The PDK used here is IHP SG13G2 with a modified .lib file: the timing, capacitance and power values were changed, while the .lef, .gds and wire RC files are unchanged. All results below are for the modified .lib, and differ from what the original PDK gives.

File: src/rtl/core2wb_pipelined_if.sv
// rtl/core2wb_pipelined_if.sv - core request/response and Wishbone B4 pipelined bus bundle
// master: the bridge view; slave: the core + Wishbone slave environment view.
interface core2wb_pipelined_if #(
  parameter int AW = 32,
  parameter int DW = 32
);
  localparam int SW = DW / 8;

  logic          core_req_i;
  logic          core_gnt_o;
  logic          core_we_i;
  logic [SW-1:0] core_be_i;
  logic [AW-1:0] core_addr_i;
  logic [DW-1:0] core_wdata_i;
  logic          core_rvalid_o;
  logic [DW-1:0] core_rdata_o;
  logic          core_err_o;

  logic          wb_cyc_o;
  logic          wb_stb_o;
  logic          wb_we_o;
  logic [AW-1:0] wb_adr_o;
  logic [SW-1:0] wb_sel_o;
  logic [DW-1:0] wb_dat_m_o;
  logic          wb_stall_i;
  logic          wb_ack_i;
  logic          wb_err_i;
  logic [DW-1:0] wb_dat_s_i;

  modport master (
    input  core_req_i, core_we_i, core_be_i, core_addr_i, core_wdata_i,
    output core_gnt_o, core_rvalid_o, core_rdata_o, core_err_o,
    output wb_cyc_o, wb_stb_o, wb_we_o, wb_adr_o, wb_sel_o, wb_dat_m_o,
    input  wb_stall_i, wb_ack_i, wb_err_i, wb_dat_s_i
  );

  modport slave (
    output core_req_i, core_we_i, core_be_i, core_addr_i, core_wdata_i,
    input  core_gnt_o, core_rvalid_o, core_rdata_o, core_err_o,
    input  wb_cyc_o, wb_stb_o, wb_we_o, wb_adr_o, wb_sel_o, wb_dat_m_o,
    output wb_stall_i, wb_ack_i, wb_err_i, wb_dat_s_i
  );
endinterface

File: src/rtl/core2wb_pipelined.sv
// rtl/core2wb_pipelined.sv - core-to-Wishbone B4 pipelined bridge with outstanding limit and timeout abort
// Responses are registered once and returned in issue order; a stuck slave is flushed through ABORT.
module core2wb_pipelined #(
  parameter int AW      = 32,
  parameter int DW      = 32,
  parameter int MAX_OUT = 4,
  parameter int TIMEOUT = 255
) (
  input  logic                 clk,
  input  logic                 rst,
  core2wb_pipelined_if.master  bus,
  output logic                 timeout_o
);
  localparam int CW = $clog2(MAX_OUT + 1);
  localparam int TW = (TIMEOUT > 0) ? $clog2(TIMEOUT + 1) : 1;
  localparam logic [CW-1:0] MAX_C = CW'(MAX_OUT);
  localparam logic [TW-1:0] TMO_C = TW'(TIMEOUT);
  localparam logic [TW-1:0] TSAT  = '1;

  typedef enum logic [1:0] {IDLE, BUSY, ABORT} state_e;

  state_e        state_q, state_d;
  logic [CW-1:0] cnt_q, cnt_d;
  logic [TW-1:0] tmr_q, tmr_d;
  logic          rvalid_q, rvalid_d;
  logic          err_q, err_d;
  logic [DW-1:0] rdata_q, rdata_d;
  logic          timeout_q, timeout_d;
  logic          stb, gnt, rsp;

  always_comb begin
    stb = bus.core_req_i && (cnt_q < MAX_C) && (state_q != ABORT);
    gnt = stb && !bus.wb_stall_i;
    rsp = (bus.wb_ack_i || bus.wb_err_i) && (cnt_q != '0) && (state_q != ABORT);

    state_d   = state_q;
    cnt_d     = cnt_q;
    tmr_d     = tmr_q;
    rvalid_d  = 1'b0;
    err_d     = 1'b0;
    rdata_d   = '0;
    timeout_d = 1'b0;

    if (state_q == ABORT) begin
      // Flush one outstanding transaction per cycle as an error, ignoring the bus.
      tmr_d = '0;
      if (cnt_q != '0) begin
        cnt_d    = cnt_q - 1'b1;
        rvalid_d = 1'b1;
        err_d    = 1'b1;
      end
      state_d = (cnt_d == '0) ? IDLE : ABORT;
    end else begin
      if (gnt && !rsp) begin
        cnt_d = cnt_q + 1'b1;
      end else if (rsp && !gnt) begin
        cnt_d = cnt_q - 1'b1;
      end

      rvalid_d = rsp;
      err_d    = rsp && bus.wb_err_i;
      rdata_d  = rsp ? bus.wb_dat_s_i : '0;

      if (gnt || rsp || (cnt_q == '0)) begin
        tmr_d = '0;
      end else if (tmr_q != TSAT) begin
        tmr_d = tmr_q + 1'b1;
      end

      // tmr_d can only reach the limit in a cycle with no grant and no response.
      if ((TIMEOUT != 0) && (tmr_d == TMO_C)) begin
        state_d   = ABORT;
        timeout_d = 1'b1;
      end else begin
        state_d = (cnt_d == '0) ? IDLE : BUSY;
      end
    end
  end

  always_ff @(posedge clk or negedge rst) begin
    if (!rst) begin
      state_q   <= IDLE;
      cnt_q     <= '0;
      tmr_q     <= '0;
      rvalid_q  <= 1'b0;
      err_q     <= 1'b0;
      rdata_q   <= '0;
      timeout_q <= 1'b0;
    end else begin
      state_q   <= state_d;
      cnt_q     <= cnt_d;
      tmr_q     <= tmr_d;
      rvalid_q  <= rvalid_d;
      err_q     <= err_d;
      rdata_q   <= rdata_d;
      timeout_q <= timeout_d;
    end
  end

  assign bus.wb_stb_o      = stb;
  assign bus.core_gnt_o    = gnt;
  assign bus.wb_cyc_o      = (stb || (cnt_q != '0)) && (state_q != ABORT);
  assign bus.wb_we_o       = bus.core_we_i;
  assign bus.wb_adr_o      = bus.core_addr_i;
  assign bus.wb_sel_o      = bus.core_be_i;
  assign bus.wb_dat_m_o    = bus.core_wdata_i;
  assign bus.core_rvalid_o = rvalid_q;
  assign bus.core_err_o    = err_q;
  assign bus.core_rdata_o  = rdata_q;
  assign timeout_o         = timeout_q;
endmodule

File: src/flat_wrapper.sv
// flat-port wrapper written by rule: the top's interface ports become plain ports
module core2wb_pipelined_flat 
#(
  parameter int AW      = 32,
  parameter int DW      = 32,
  parameter int MAX_OUT = 4,
  parameter int TIMEOUT = 255
)
  (clk, rst, timeout_o, bus_core_req_i, bus_core_we_i, bus_core_be_i, bus_core_addr_i, bus_core_wdata_i, bus_core_gnt_o, bus_core_rvalid_o, bus_core_rdata_o, bus_core_err_o, bus_wb_cyc_o, bus_wb_stb_o, bus_wb_we_o, bus_wb_adr_o, bus_wb_sel_o, bus_wb_dat_m_o, bus_wb_stall_i, bus_wb_ack_i, bus_wb_err_i, bus_wb_dat_s_i);
  core2wb_pipelined_if #(.AW(AW), .DW(DW)) bus_i ();
  input  logic clk;
  input  logic rst;
  output logic timeout_o;
  input wire logic [$bits(bus_i.core_req_i)-1:0] bus_core_req_i;
  input wire logic [$bits(bus_i.core_we_i)-1:0] bus_core_we_i;
  input wire logic [$bits(bus_i.core_be_i)-1:0] bus_core_be_i;
  input wire logic [$bits(bus_i.core_addr_i)-1:0] bus_core_addr_i;
  input wire logic [$bits(bus_i.core_wdata_i)-1:0] bus_core_wdata_i;
  output wire logic [$bits(bus_i.core_gnt_o)-1:0] bus_core_gnt_o;
  output wire logic [$bits(bus_i.core_rvalid_o)-1:0] bus_core_rvalid_o;
  output wire logic [$bits(bus_i.core_rdata_o)-1:0] bus_core_rdata_o;
  output wire logic [$bits(bus_i.core_err_o)-1:0] bus_core_err_o;
  output wire logic [$bits(bus_i.wb_cyc_o)-1:0] bus_wb_cyc_o;
  output wire logic [$bits(bus_i.wb_stb_o)-1:0] bus_wb_stb_o;
  output wire logic [$bits(bus_i.wb_we_o)-1:0] bus_wb_we_o;
  output wire logic [$bits(bus_i.wb_adr_o)-1:0] bus_wb_adr_o;
  output wire logic [$bits(bus_i.wb_sel_o)-1:0] bus_wb_sel_o;
  output wire logic [$bits(bus_i.wb_dat_m_o)-1:0] bus_wb_dat_m_o;
  input wire logic [$bits(bus_i.wb_stall_i)-1:0] bus_wb_stall_i;
  input wire logic [$bits(bus_i.wb_ack_i)-1:0] bus_wb_ack_i;
  input wire logic [$bits(bus_i.wb_err_i)-1:0] bus_wb_err_i;
  input wire logic [$bits(bus_i.wb_dat_s_i)-1:0] bus_wb_dat_s_i;
  assign bus_i.core_req_i = bus_core_req_i;
  assign bus_i.core_we_i = bus_core_we_i;
  assign bus_i.core_be_i = bus_core_be_i;
  assign bus_i.core_addr_i = bus_core_addr_i;
  assign bus_i.core_wdata_i = bus_core_wdata_i;
  assign bus_core_gnt_o = bus_i.core_gnt_o;
  assign bus_core_rvalid_o = bus_i.core_rvalid_o;
  assign bus_core_rdata_o = bus_i.core_rdata_o;
  assign bus_core_err_o = bus_i.core_err_o;
  assign bus_wb_cyc_o = bus_i.wb_cyc_o;
  assign bus_wb_stb_o = bus_i.wb_stb_o;
  assign bus_wb_we_o = bus_i.wb_we_o;
  assign bus_wb_adr_o = bus_i.wb_adr_o;
  assign bus_wb_sel_o = bus_i.wb_sel_o;
  assign bus_wb_dat_m_o = bus_i.wb_dat_m_o;
  assign bus_i.wb_stall_i = bus_wb_stall_i;
  assign bus_i.wb_ack_i = bus_wb_ack_i;
  assign bus_i.wb_err_i = bus_wb_err_i;
  assign bus_i.wb_dat_s_i = bus_wb_dat_s_i;
  core2wb_pipelined #(.AW(AW), .DW(DW), .MAX_OUT(MAX_OUT), .TIMEOUT(TIMEOUT)) u_core (.clk(clk), .rst(rst), .bus(bus_i), .timeout_o(timeout_o));
endmodule
File: config.mk
export PLATFORM = ihp-sg13g2
export DESIGN_NAME = core2wb_pipelined_flat
export DESIGN_NICKNAME = d
export VERILOG_FILES = /design/src/rtl/core2wb_pipelined_if.sv /design/src/rtl/core2wb_pipelined.sv /design/src/flat_wrapper.sv
export SDC_FILE = /design/constraint.sdc
export NUM_CORES = 1
export LEC_CHECK = 0
export ABC_CLOCK_PERIOD_IN_PS = 1600
export BUFFER_PORTS_ARGS = -buffer_cell sg13g2_buf_2
export CAP_MARGIN = 20
export CORE_MARGIN = 25
export CORE_UTILIZATION = 35
export CTS_CLUSTER_SIZE = 4
export DETAILED_ROUTE_END_ITERATION = 6
export LIB_FILES = /design/modified/sg13g2_stdcell_typ_1p20V_25C.lib
export PLACE_DENSITY = 0.73
export SLEW_MARGIN = 20
export SYNTH_ARGS = -nofsm -noshare
export SYNTH_HDL_FRONTEND = slang
export SYNTH_SLANG_ARGS = --single-unit
File: constraint.sdc
create_clock -name clk -period 1.6 [get_ports clk]
set_clock_uncertainty 0.05 [all_clocks]
set_input_delay 0.16 -clock clk [delete_from_list [all_inputs] [get_ports clk]]
set_output_delay 0.16 -clock clk [all_outputs]
set_load 0.05 [all_outputs]
File: ihp-sg13g2_excerpts/config.mk
# Some lines of ihp-sg13g2/config.mk
# The design's config.mk overrides what is set with ?=.
export DONT_USE_CELLS += \
sg13g2_lgcp_1 \
sg13g2_sighold \
sg13g2_slgcp_1 \
sg13g2_dfrbp_2
export CORE_MARGIN ?= 17.5
export PLACE_DENSITY ?= 0.65
export MIN_ROUTING_LAYER    ?= Metal2
export MAX_ROUTING_LAYER    ?= Metal5
File: ihp-sg13g2_excerpts/tech.lef
# Some lines of ihp-sg13g2/lef/sg13g2_tech.lef
LAYER Metal2
  TYPE ROUTING ;
  DIRECTION VERTICAL ;
  PITCH 0.48 ;
  WIDTH 0.20 ;
END Metal2
LAYER Metal3
  TYPE ROUTING ;
  DIRECTION HORIZONTAL ;
  PITCH 0.42 ;
  WIDTH 0.20 ;
END Metal3
LAYER Metal4
  TYPE ROUTING ;
  DIRECTION VERTICAL ;
  PITCH 0.48 ;
  WIDTH 0.20 ;
END Metal4
LAYER Metal5
  TYPE ROUTING ;
  DIRECTION HORIZONTAL ;
  PITCH 0.42 ;
  WIDTH 0.20 ;
END Metal5
# Some lines of ihp-sg13g2/lef/sg13g2_stdcell.lef
SITE CoreSite
  CLASS CORE ;
  SIZE 0.48 BY 3.78 ;
END CoreSite
File: ihp-sg13g2_excerpts/setRC.tcl
# Some lines of ihp-sg13g2/setRC.tcl
# Resistance in kohm and capacitance in pF, per um of wire. Final timing uses extracted values instead.
set_layer_rc -layer Metal2 -resistance 2.53519E-03 -capacitance 1.69121E-04
set_layer_rc -layer Metal3 -resistance 1.54329E-03 -capacitance 1.82832E-04
set_layer_rc -layer Metal4 -resistance 6.31424E-04 -capacitance 1.66454E-04
set_layer_rc -layer Metal5 -resistance 6.84051E-04 -capacitance 8.57431E-05
set_wire_rc -signal -resistance 2.07259E-03 -capacitance 1.73072E-04
set_wire_rc -clock -resistance 2.48603E-03 -capacitance 1.44812E-04
File: ihp-sg13g2_excerpts/modified/cells.lib
/* modified .lib: these are not the original PDK's values */
/* An excerpt, not the whole library; the values are the modified ones that the flow read. It holds,
   for a selection of cell families, the type with the most instances after synthesis. It also
   covers part of the worst setup path after synthesis. Some of that path's arcs have their delay
   table, with only the index points near the path's slews and loads. Further tables are examples,
   with their first few index points only. Other cells, attributes and tables are omitted. */
/* /design/modified/sg13g2_stdcell_typ_1p20V_25C.lib (modified) */
library (sg13g2_stdcell_typ_1p20V_25C) {
  delay_model : table_lookup;
  capacitive_load_unit (1,pf);
  leakage_power_unit : "1pW";
  time_unit : "1ns";
  voltage_unit : "1V";
  nom_voltage : 1.2;
  power_lut_template (POWER_7x7ds1) {
    variable_1 : input_transition_time;
    variable_2 : total_output_net_capacitance;
  }
  lu_table_template (TIMING_DELAY_7x7ds1) {
    variable_1 : input_net_transition;
    variable_2 : total_output_net_capacitance;
  }
  power_lut_template (passive_POWER_7x1ds1) {
    variable_1 : input_transition_time;
  }
  cell (sg13g2_a21oi_1) {
    area : 9.072;
    cell_leakage_power : 92.7264;
    pin (Y) {
      direction : "output";
      function : "!((A1*A2)+B1)";
      timing () {
        related_pin : "A2";
        timing_sense : negative_unate;
        timing_type : combinational;
        cell_rise (TIMING_DELAY_7x7ds1) {
          index_1 ("0.174, 0.3294, 0.6408");
          index_2 ("0.001, 0.0234");
          values ( \
            "0.0991346, 0.245001", \
            "0.121136, 0.293591", \
            "0.148103, 0.371612" \
          );
        }
      }
    }
    pin (A1) {
      direction : "input";
      capacitance : 0.00295364;
      rise_capacitance : 0.0029262;
      fall_capacitance : 0.00298108;
    }
    pin (A2) {
      direction : "input";
      capacitance : 0.0029885;
      rise_capacitance : 0.0030339;
      fall_capacitance : 0.0029431;
    }
    pin (B1) {
      direction : "input";
      capacitance : 0.00282072;
      rise_capacitance : 0.00288982;
      fall_capacitance : 0.00275163;
    }
  }
  cell (sg13g2_and2_1) {
    area : 9.072;
    cell_leakage_power : 77.0616;
    pin (X) {
      direction : "output";
      function : "(A*B)";
      timing () {
        related_pin : "A";
        timing_sense : positive_unate;
        timing_type : combinational;
        cell_rise (TIMING_DELAY_7x7ds1) {
          index_1 ("0.0186, 0.0966");
          index_2 ("0.001, 0.0234");
          values ( \
            "0.110054, 0.224236", \
            "0.163489, 0.279287" \
          );
        }
      }
      internal_power () {
        related_pin : "B";
        rise_power (POWER_7x7ds1) {
          index_1 ("0.0186, 0.0966, 0.174");
          index_2 ("0.001, 0.0234");
          values ( \
            "0.00476777, 0.00501333", \
            "0.00461735, 0.00483717", \
            "0.00458995, 0.00477319" \
          );
        }
      }
    }
    pin (A) {
      direction : "input";
      capacitance : 0.00223745;
      rise_capacitance : 0.00223905;
      fall_capacitance : 0.00223585;
    }
    pin (B) {
      direction : "input";
      capacitance : 0.00223179;
      rise_capacitance : 0.00227876;
      fall_capacitance : 0.00218481;
    }
  }
  cell (sg13g2_buf_1) {
    area : 7.2576;
    cell_leakage_power : 73.9124;
    pin (X) {
      direction : "output";
      function : "A";
      timing () {
        related_pin : "A";
        timing_sense : positive_unate;
        timing_type : combinational;
        cell_rise (TIMING_DELAY_7x7ds1) {
          index_1 ("0.0186, 0.0966");
          index_2 ("0.001, 0.0234, 0.039");
          values ( \
            "0.0636172, 0.147603, 0.20338", \
            "0.106207, 0.191012, 0.24688" \
          );
        }
      }
      internal_power () {
        related_pin : "A";
        rise_power (POWER_7x7ds1) {
          index_1 ("0.0186, 0.0966");
          index_2 ("0.001, 0.0234");
          values ( \
            "0.00377152, 0.00404212", \
            "0.00359241, 0.00381421" \
          );
        }
      }
    }
    pin (A) {
      direction : "input";
      capacitance : 0.00221812;
      rise_capacitance : 0.00224688;
      fall_capacitance : 0.00218937;
    }
  }
  cell (sg13g2_dfrbpq_1) {
    area : 48.9888;
    cell_leakage_power : 484.99;
    pin (Q) {
      direction : "output";
      function : "IQ";
      timing () {
        related_pin : "CLK";
        timing_sense : non_unate;
        timing_type : rising_edge;
        cell_rise (TIMING_DELAY_7x7ds1) {
          index_1 ("0.0186, 0.0966");
          index_2 ("0.001, 0.0234, 0.039");
          values ( \
            "0.198516, 0.281376, 0.336387", \
            "0.246231, 0.329822, 0.38498" \
          );
        }
      }
    }
    pin (CLK) {
      direction : "input";
      capacitance : 0.00326822;
      rise_capacitance : 0.00350383;
      fall_capacitance : 0.00299334;
      internal_power () {
        rise_power (passive_POWER_7x1ds1) {
          index_1 ("0.0186, 0.0966, 0.174");
          values ( \
            "0.00850604, 0.00820859, 0.00822891" \
          );
        }
      }
    }
    pin (D) {
      direction : "input";
      capacitance : 0.00167515;
      rise_capacitance : 0.00166325;
      fall_capacitance : 0.00168707;
    }
    pin (RESET_B) {
      direction : "input";
      capacitance : 0.00600226;
      rise_capacitance : 0.00601398;
      fall_capacitance : 0.00599249;
    }
    ff (IQ,IQN) {
      clear : "RESET_B'";
      clocked_on : "CLK";
      next_state : "D";
    }
  }
  cell (sg13g2_inv_1) {
    area : 5.4432;
    cell_leakage_power : 31.5016;
    pin (Y) {
      direction : "output";
      function : "!(A)";
      timing () {
        related_pin : "A";
        timing_sense : negative_unate;
        timing_type : combinational;
        cell_rise (TIMING_DELAY_7x7ds1) {
          index_1 ("0.0186, 0.0966");
          index_2 ("0.001, 0.0234");
          values ( \
            "0.0195365, 0.0806521", \
            "0.0378417, 0.12101" \
          );
        }
      }
    }
    pin (A) {
      direction : "input";
      capacitance : 0.00286745;
      rise_capacitance : 0.0029192;
      fall_capacitance : 0.00281571;
    }
  }
  cell (sg13g2_mux2_1) {
    area : 18.144;
    cell_leakage_power : 160.12;
    pin (X) {
      direction : "output";
      function : "(!S*A0)+(S*A1)";
      timing () {
        related_pin : "A0";
        timing_sense : positive_unate;
        timing_type : combinational;
        cell_rise (TIMING_DELAY_7x7ds1) {
          index_1 ("0.0186, 0.0966");
          index_2 ("0.001, 0.0234");
          values ( \
            "0.0762072, 0.144328", \
            "0.110464, 0.178905" \
          );
        }
      }
    }
    pin (A0) {
      direction : "input";
      capacitance : 0.00255811;
      rise_capacitance : 0.00259717;
      fall_capacitance : 0.00251903;
    }
    pin (A1) {
      direction : "input";
      capacitance : 0.00265384;
      rise_capacitance : 0.00269275;
      fall_capacitance : 0.00261493;
    }
    pin (S) {
      direction : "input";
      capacitance : 0.00464629;
      rise_capacitance : 0.00468886;
      fall_capacitance : 0.00460371;
    }
  }
  cell (sg13g2_nand2_1) {
    area : 7.2576;
    cell_leakage_power : 60.9342;
    pin (Y) {
      direction : "output";
      function : "!(A*B)";
    }
    pin (A) {
      direction : "input";
      capacitance : 0.00328996;
      rise_capacitance : 0.00333751;
      fall_capacitance : 0.00324241;
    }
    pin (B) {
      direction : "input";
      capacitance : 0.00339506;
      rise_capacitance : 0.00352947;
      fall_capacitance : 0.00326063;
    }
  }
  cell (sg13g2_nand3_1) {
    area : 9.072;
    pin (Y) {
      direction : "output";
      function : "!(A*B*C)";
      timing () {
        related_pin : "C";
        timing_sense : negative_unate;
        timing_type : combinational;
        cell_fall (TIMING_DELAY_7x7ds1) {
          index_1 ("0.0186, 0.0966");
          index_2 ("0.001, 0.0234");
          values ( \
            "0.0777255, 0.261818", \
            "0.112734, 0.304318" \
          );
        }
      }
    }
    pin (A) {
      direction : "input";
      capacitance : 0.00328294;
      rise_capacitance : 0.00332394;
      fall_capacitance : 0.00324193;
    }
    pin (B) {
      direction : "input";
      capacitance : 0.00343082;
      rise_capacitance : 0.003551;
      fall_capacitance : 0.00331064;
    }
    pin (C) {
      direction : "input";
      capacitance : 0.00339625;
      rise_capacitance : 0.00353428;
      fall_capacitance : 0.00325822;
    }
  }
  cell (sg13g2_nand4_1) {
    area : 10.8864;
    pin (Y) {
      direction : "output";
      function : "!(A*B*C*D)";
      timing () {
        related_pin : "B";
        timing_sense : negative_unate;
        timing_type : combinational;
        cell_fall (TIMING_DELAY_7x7ds1) {
          index_1 ("0.0966, 0.174, 0.3294");
          index_2 ("0.001, 0.0234, 0.039");
          values ( \
            "0.132062, 0.382466, 0.549656", \
            "0.157129, 0.423769, 0.592189", \
            "0.193348, 0.498886, 0.674336" \
          );
        }
      }
    }
    pin (A) {
      direction : "input";
      capacitance : 0.00327297;
      rise_capacitance : 0.00330882;
      fall_capacitance : 0.00323712;
    }
    pin (B) {
      direction : "input";
      capacitance : 0.00343179;
      rise_capacitance : 0.00354196;
      fall_capacitance : 0.00332161;
    }
    pin (C) {
      direction : "input";
      capacitance : 0.00345314;
      rise_capacitance : 0.0035778;
      fall_capacitance : 0.00332848;
    }
    pin (D) {
      direction : "input";
      capacitance : 0.00341925;
      rise_capacitance : 0.00355825;
      fall_capacitance : 0.00328026;
    }
  }
  cell (sg13g2_nor2_1) {
    area : 7.2576;
    cell_leakage_power : 82.0943;
    pin (Y) {
      direction : "output";
      function : "!(A+B)";
    }
    pin (A) {
      direction : "input";
      capacitance : 0.00307109;
      rise_capacitance : 0.0030423;
      fall_capacitance : 0.00309987;
    }
    pin (B) {
      direction : "input";
      capacitance : 0.00294825;
      rise_capacitance : 0.0030227;
      fall_capacitance : 0.00287379;
    }
  }
  cell (sg13g2_nor2_2) {
    area : 10.8864;
    pin (Y) {
      direction : "output";
      function : "!(A+B)";
      timing () {
        related_pin : "B";
        timing_sense : negative_unate;
        timing_type : combinational;
        cell_rise (TIMING_DELAY_7x7ds1) {
          index_1 ("0.0966, 0.174, 0.3294, 0.6408");
          index_2 ("0.001, 0.0234, 0.039");
          values ( \
            "0.0474581, 0.122583, 0.165531", \
            "0.0571743, 0.148684, 0.195431", \
            "0.070649, 0.188597, 0.245352", \
            "0.0883403, 0.245198, 0.31917" \
          );
        }
      }
    }
    pin (A) {
      direction : "input";
      capacitance : 0.00586135;
      rise_capacitance : 0.00581518;
      fall_capacitance : 0.00590753;
    }
    pin (B) {
      direction : "input";
      capacitance : 0.00566036;
      rise_capacitance : 0.00580863;
      fall_capacitance : 0.00551209;
    }
  }
  cell (sg13g2_o21ai_1) {
    area : 9.072;
    cell_leakage_power : 73.4512;
    pin (Y) {
      direction : "output";
      function : "!((A1+A2)*B1)";
      timing () {
        related_pin : "A1";
        timing_sense : negative_unate;
        timing_type : combinational;
        cell_rise (TIMING_DELAY_7x7ds1) {
          index_1 ("0.0186, 0.0966");
          index_2 ("0.001, 0.0234");
          values ( \
            "0.0929097, 0.310842", \
            "0.132534, 0.355884" \
          );
        }
      }
    }
    pin (A1) {
      direction : "input";
      capacitance : 0.00266352;
      rise_capacitance : 0.0027367;
      fall_capacitance : 0.00259035;
    }
    pin (A2) {
      direction : "input";
      capacitance : 0.00263907;
      rise_capacitance : 0.00278676;
      fall_capacitance : 0.00249139;
    }
    pin (B1) {
      direction : "input";
      capacitance : 0.00253561;
      rise_capacitance : 0.0026067;
      fall_capacitance : 0.00246452;
    }
  }
  cell (sg13g2_or2_1) {
    area : 9.072;
    cell_leakage_power : 108.001;
    pin (X) {
      direction : "output";
      function : "(A+B)";
      timing () {
        related_pin : "A";
        timing_sense : positive_unate;
        timing_type : combinational;
        cell_rise (TIMING_DELAY_7x7ds1) {
          index_1 ("0.0186, 0.0966");
          index_2 ("0.001, 0.0234");
          values ( \
            "0.054112, 0.117447", \
            "0.0897892, 0.153627" \
          );
        }
      }
    }
    pin (A) {
      direction : "input";
      capacitance : 0.00195031;
      rise_capacitance : 0.00194285;
      fall_capacitance : 0.00195777;
    }
    pin (B) {
      direction : "input";
      capacitance : 0.00181472;
      rise_capacitance : 0.00185568;
      fall_capacitance : 0.00177376;
    }
  }
  cell (sg13g2_xnor2_1) {
    area : 14.5152;
    cell_leakage_power : 185.029;
    pin (Y) {
      direction : "output";
      function : "!(A^B)";
      timing () {
        related_pin : "A";
        timing_sense : non_unate;
        timing_type : combinational;
        cell_rise (TIMING_DELAY_7x7ds1) {
          index_1 ("0.0186, 0.0966, 0.174");
          index_2 ("0.001, 0.0234, 0.039");
          values ( \
            "0.0854019, 0.292672, 0.433865", \
            "0.128642, 0.343175, 0.48494", \
            "0.155504, 0.386796, 0.529786" \
          );
        }
      }
    }
    pin (A) {
      direction : "input";
      capacitance : 0.00562179;
      rise_capacitance : 0.00565498;
      fall_capacitance : 0.0055886;
    }
    pin (B) {
      direction : "input";
      capacitance : 0.00508831;
      rise_capacitance : 0.00510961;
      fall_capacitance : 0.00506701;
    }
  }
}
(results with the modified .lib)
## Word-level counts from Yosys, hierarchy flattened

Index checks and enable logic that the tools add are counted.

- Register bits after elaboration: 48
- Output and inout port bits: 107
- Logic and storage cells: 56

- Add/subtract/negate cells: 3
- Magnitude comparators: 1
- Equality and inequality tests: 4
- Multiplexer cells: 21
- Reduce and logical (&&, ||, !) cells: 20

Operators with widths:

| cell | count |
|---|---|
| 32-bit 2-to-1 mux | 2 |
| 8-bit 2-to-1 mux | 4 |
| 3-bit 2-to-1 mux | 6 |
| 1-bit logical AND | 9 |
| 3-bit zero test | 3 |
| 8-bit by 1-bit adder with 8-bit output, second input constant | 1 |
| 8-bit equality test, second input constant | 1 |
| 8-bit inequality test, second input constant | 1 |
| 1-bit 2-to-1 mux | 6 |
| 2-bit 2-to-1 mux | 3 |
| 1-bit logical OR | 4 |
| 3-bit by 1-bit adder with 3-bit output, second input constant | 1 |
| 1-bit zero test | 3 |
| 3-bit less-than comparator, second input constant | 1 |
| 3-bit nonzero test | 1 |
| 3-bit by 1-bit subtractor with 3-bit output, second input constant | 1 |
| 2-bit equality test, second input constant | 1 |
| 2-bit inequality test, second input constant | 1 |

## Depth between registers and ports, before layout

- Depth after elaboration: 13
- Depth in mapped cells: 6

## Least setup slack after synthesis

Ideal clock, no wire load.

- Path type: register to register
- From: register u_core.tmr_q[0]
- To: register u_core.tmr_q[0]
- Setup time: 164 ps
- Data arrival time: 1003 ps
- Setup slack: 383 ps
- Stages on the path, launching flop included: 5
- Buffers on the path: 0
- Clock period less this slack: 1217 ps
- Cells stage by stage: dfrbpq_1 nand4_1 nor2_2 nand3_1 a21oi_1

- Longest elaborated chain between the ends: 5
- Elaborated cells between the ends (all ways): 6
- Classes of those cells: 1 x add/sub; 1 x eq/ne; 4 x mux

RTL lines:

| element | RTL line | RTL |
|---|---|---|
| start, declared | core2wb_pipelined.sv:24 | `logic [TW-1:0] tmr_q, tmr_d;` |
| start signal, assigned | core2wb_pipelined.sv:92 | `tmr_q <= tmr_d;` |
| 8-bit by 1-bit adder with 8-bit output / 8-bit inequality test (equally long branches) | core2wb_pipelined.sv:67, core2wb_pipelined.sv:66 |  |
| 8-bit 2-to-1 mux (*) | core2wb_pipelined.sv:66 | `end else if (tmr_q != TSAT) begin` |
| 8-bit 2-to-1 mux (*) | core2wb_pipelined.sv:64 | `if (gnt \|\| rsp \|\| (cnt_q == '0)) begin` |
| 8-bit 2-to-1 mux (*) (2 in a row) | core2wb_pipelined.sv:44 | `if (state_q == ABORT) begin` |
| via u_core.tmr_d[0] | core2wb_pipelined.sv:24 |  |

Mark *: on every way through the listed nets, which the timed path passes. The rest lies on a longest branch. The select of a mux whose other input is x is not followed.

## Worst setup path in the final report

- From: register u_core.state_q[1]
- To: output bus_wb_cyc_o

- Longest elaborated chain between the ends: 4

RTL lines:

| element | RTL line | RTL |
|---|---|---|
| start, declared | core2wb_pipelined.sv:22 | `state_e state_q, state_d;` |
| start signal, assigned | core2wb_pipelined.sv:90 | `state_q <= state_d;` |
| 2-bit inequality test (*) | core2wb_pipelined.sv:32, core2wb_pipelined.sv:102 |  |
| 1-bit logical AND | core2wb_pipelined.sv:32 | `stb = bus.core_req_i && (cnt_q < MAX_C) && (state_q != ABORT);` |
| 1-bit logical OR | core2wb_pipelined.sv:102 | `assign bus.wb_cyc_o = (stb \|\| (cnt_q != '0)) && (state_q != ABORT);` |
| 1-bit logical AND (*) | core2wb_pipelined.sv:102 |  |
| end, declared | flat_wrapper.sv:23 | `output wire logic [$bits(bus_i.wb_cyc_o)-1:0] bus_wb_cyc_o;` |

Every way passes the cells marked *; elsewhere a longest branch is shown, timed or not.

## Use of the excerpt's cells after synthesis

Instances and area:

| cell | count | area of all instances (um^2) |
|---|---|---|
| buf_1 | 71 | 515.3 |
| dfrbpq_1 | 48 | 2351.5 |
| and2_1 | 32 | 290.3 |
| nor2_1 | 19 | 137.9 |
| a21oi_1 | 8 | 72.6 |
| inv_1 | 7 | 38.1 |
| nand2_1 | 5 | 36.3 |
| nand3_1 | 4 | 36.3 |
| mux2_1 | 2 | 36.3 |
| xnor2_1 | 2 | 29.0 |
| nand4_1 | 1 | 10.9 |
| nor2_2 | 1 | 10.9 |
| o21ai_1 | 1 | 9.1 |
| or2_1 | 1 | 9.1 |
| types not in the excerpt (11) | 30 | 335.6 |
| all cells | 232 | 3919.0 |

## Worst setup path after synthesis, arc by arc

Ideal clock, no wire load.

- Path type: register to register
- Clock arrival at the launching flip-flop: 0.0000 ns

Arc by arc:

| cell | timing arc | edge in and out | slew at the input (ns) | fanout | load capacitance (pF) | arc delay (ns) |
|---|---|---|---|---|---|---|
| dfrbpq_1 | CLK->Q | rise->rise | 0.0000 | 5 | 0.0179 | 0.2496 |
| nand4_1 | B->Y | rise->fall | 0.1043 | 4 | 0.0162 | 0.3058 |
| nor2_2 | B->Y | fall->rise | 0.2919 | 3 | 0.0096 | 0.1102 |
| nand3_1 | C->Y | rise->fall | 0.0935 | 5 | 0.0149 | 0.2298 |
| a21oi_1 | A2->Y | fall->rise | 0.2044 | 1 | 0.0017 | 0.1079 |

- Data arrival time: 1.0033 ns
- Required time: 1.3864 ns
- Setup slack: 0.3831 ns

(results with the modified .lib)
==> results.py <==
metrics = {
    "logic_synthesis": {
        "yosysWarnings": 1,
        "synth_nets": 339,
        "ys_types": 25,
        "avgSynthCellArea_um2": 16.9,
        "syn_area_um2": 3920,
        "yosysTopAreaCell": "dfrbpq_1",
        "synth_area_leaders": "dfrbpq_1, buf_1, and2_1",
        "ys_ff_latch": 48,
        "synth.top_cell.area_share_pct": 60.0,
        "syn_inst": 232,
        "seq_area_frac_synth_pct": 60.0,
    },
    "clock_network": {
        "clockRootBuffer": "buf_4",
        "cts.sinks": 48,
        "htreeDepth": 3,
        "cts_tree": "built",
        "clkTransAtPathRegs_ps": 60,
        "clock_latency_ps": 300,
        "cts_resized": 0,
        "cts_buffers": 9,
        "cts_setup_buffers": 0,
        "cts_hold_buf": 2,
        "clk_path_buf_depth": 2,
    },
    "timing": {
        "timing.final.crit_share_pct": 92.3,
        "hold_violations": 0,
        "rsz0062_at_grt": "false",
        "max_freq_ghz": 0.677,
        "holdWs_ps": 17.2,
        "setup_viol": 0,
        "worst_pin_slew_ps": 398,
        "slew_headroom_pct": 84.1,
        "fin_ws_ps": 123,
        "timing.final.crit_period_ps": 1480,
        "setup-tns-final_ps": 0,
        "slew_violations": 0,
        "drv_fanout": 0,
    },
    "drt": {
        "detail_route.iter0.violations": 57,
        "via_per_inst": 5.59,
        "totalWireLength_um": 8230,
        "wl_metal4_um": 458,
        "drtAntennaViolNets": 0,
        "drt-metal2-wl_um": 4200,
        "wl_metal3_um": 3570,
        "wl_per_cell_um": 29.7,
        "num_vias": 1549,
        "dr.pass1.iters": 6,
        "drc_errors": 0,
    },
    "finish": {
        "final_util_pct": 43.0,
        "num_antenna_cells": 0,
        "multi_input_area_um2": 954,
        "fillCellCount": 649,
        "final_nets": 386,
        "most-common-layout-cells": "buf_2, dfrbpq_1, and2_1",
        "finalNonFillerCells": 277,
        "drive_gt1_share_pct": 31.8,
        "seqCellArea_um2": 2350,
        "final_common_cell": "buf_2",
        "finish.instance_area_um2": 4610,
        "area_growth_syn_to_layout_pct": 17.6,
    },
    "power_and_ir_drop": {
        "ir_worst_vdd_uv": 5200,
        "p_total_mw": 2.83,
        "power_density_nw_per_um2": 613,
        "leakage_nw": 320,
    },
    "hold_path": {
        "hold-path-cell-count": 2,
        "hold_path_end": "u_core.bus.core_rdata_o[19]",
        "holdCritStartpoint": "bus_wb_dat_s_i[19]",
        "hp-class": "in -> reg",
    },
    "critical_path": {
        "start_kind": "flip-flop",
        "path_cells": "nor2b_1, buf_1, a21oi_1, buf_2",
        "rr_worst_depth": 4,
        "worst_r2r_endpoint": "u_core.bus.core_rdata_o[28]",
        "slowest_stage": "buf_1",
        "r2r-start": "u_core.cnt_q[1]",
        "slowest_delay_ps": 260,
        "cp.arrival_ps": 1270,
        "endpoint_kind": "output port",
        "rrSetupSlack_ps": 160,
        "worstSetupPathType": "reg -> out",
        "worstPathMaxFanout": 8,
        "crit_required_ps": 1390,
    },
    "global_route": {
        "antenna_found_initial": 0,
        "grt_pass1_vias": 1508,
        "grt_max_degree": 9,
        "track_usage_pct": 4.24,
        "grt_overflow_total": 0,
        "grt_first_pass_wirelength_um": 10900,
    },
    "floorplan": {
        "nWellTaps": 0,
        "io_pins": 214,
        "initial_core_util_pct": 36.5,
        "row_count": 27,
        "fp.coreArea_um2": 10700,
        "die_y_um": 156,
        "die_x_um": 156,
        "die_area_um2": 24300,
    },
    "flow_run": {
        "drv_cap": 0,
    },
    "placed_design": {
        "dp_cells": 248,
        "dp_hpwl_um": 6360,
        "gp_congestion": 0.587,
        "io_buffers": 75,
        "place_area_um2": 4150,
        "dp_slack_ps": 168,
    },
    "run_status": {
        "status": "finished clean",
    },
}
==> synth_stat cells <==
master	instances
xor2_1	2
a21o_1	2
and2_1	32
nor4_1	4
mux2_1	2
nand4_1	1
a21oi_1	8
nor2b_1	3
nor3_1	5
inv_1	7
a221oi_1	3
nor2_1	19
nand3b_1	1
buf_8	1
nand2_1	5
dfrbpq_1	48
buf_1	71
xnor2_1	2
nor2_2	1
nand2b_1	3
o21ai_1	1
or2_1	1
nand3_1	4
buf_2	4
a22oi_1	2
==> area by class of cell <==
type,count,area share (%)
repair buffers,112,24.6
flip-flops and latches,48,51.0
clock buffers,9,2.83
inverters,7,0.826
multi-input cells,101,20.7
==> where the power goes <==
part | switching (mW) | total [mW] | internal (mW)
Sequential | 0.0525 | 1.56 | 1.51
Combinational | 0.654 | 0.874 | 0.220
Clock | 0.252 | 0.389 | 0.136
Total | 0.958 | 2.83 | 1.87
==> layer usage <==
metal | share of wire [%] | up-vias | track usage, %
Metal5 | 0 | - | 0
Metal4 | 5.6 | 0 | 1.12
Metal3 | 43 | 80 | 6.44
Metal2 | 51 | 664 | 9.94
Metal1 | - | 805 | -
==> kinds of logic (layout without fill, tap and decap cells) <==
kind of cell    count (synthesis)  count (layout)  share of synthesized area, %
buf+inv                        83             128                          15.6
simple gates                   79              79                          17.5
xor+xnor                        4               4                          1.48
flops                          48              48                          60.0
mux                             2               2                         0.926
compound gates                 16              16                          4.40
==> worst max-delay path, delay by kind of cell, from the launching register on <==
| kind | cells | cell delay, ps |
|---|---|---|
| buf+inv | 2 | 450 |
| flops | 1 | 230 |
| simple gates | 1 | 210 |
| compound gates | 1 | 70 |
==> sequential cells by signal, indices dropped and copies added (netlist names) <==
register and count:
u_core.state_q 2, u_core.bus.core_rvalid_o 1, u_core.timeout_o 1, u_core.bus.core_err_o 1
u_core.tmr_q 8, u_core.cnt_q 3, u_core.bus.core_rdata_o 32
==> worst max-delay path by stage <==
stage | depth (start not counted) | from | endpoint
6_report | 4 | u_core.state_q[1] | bus_wb_cyc_o
3_5_place_dp | 4 | u_core.cnt_q[1] | u_core.bus.core_rdata_o[28]
3_3_place_gp | 4 | u_core.cnt_q[1] | u_core.bus.core_rdata_o[5]
5_1_grt | 4 | u_core.cnt_q[1] | u_core.bus.core_rdata_o[17]
4_1_cts | 4 | u_core.state_q[1] | bus_wb_cyc_o
2_1_floorplan | 4 | u_core.tmr_q[0] | u_core.tmr_q[0]
No activity file was read; power rests on OpenSTA's default activity.
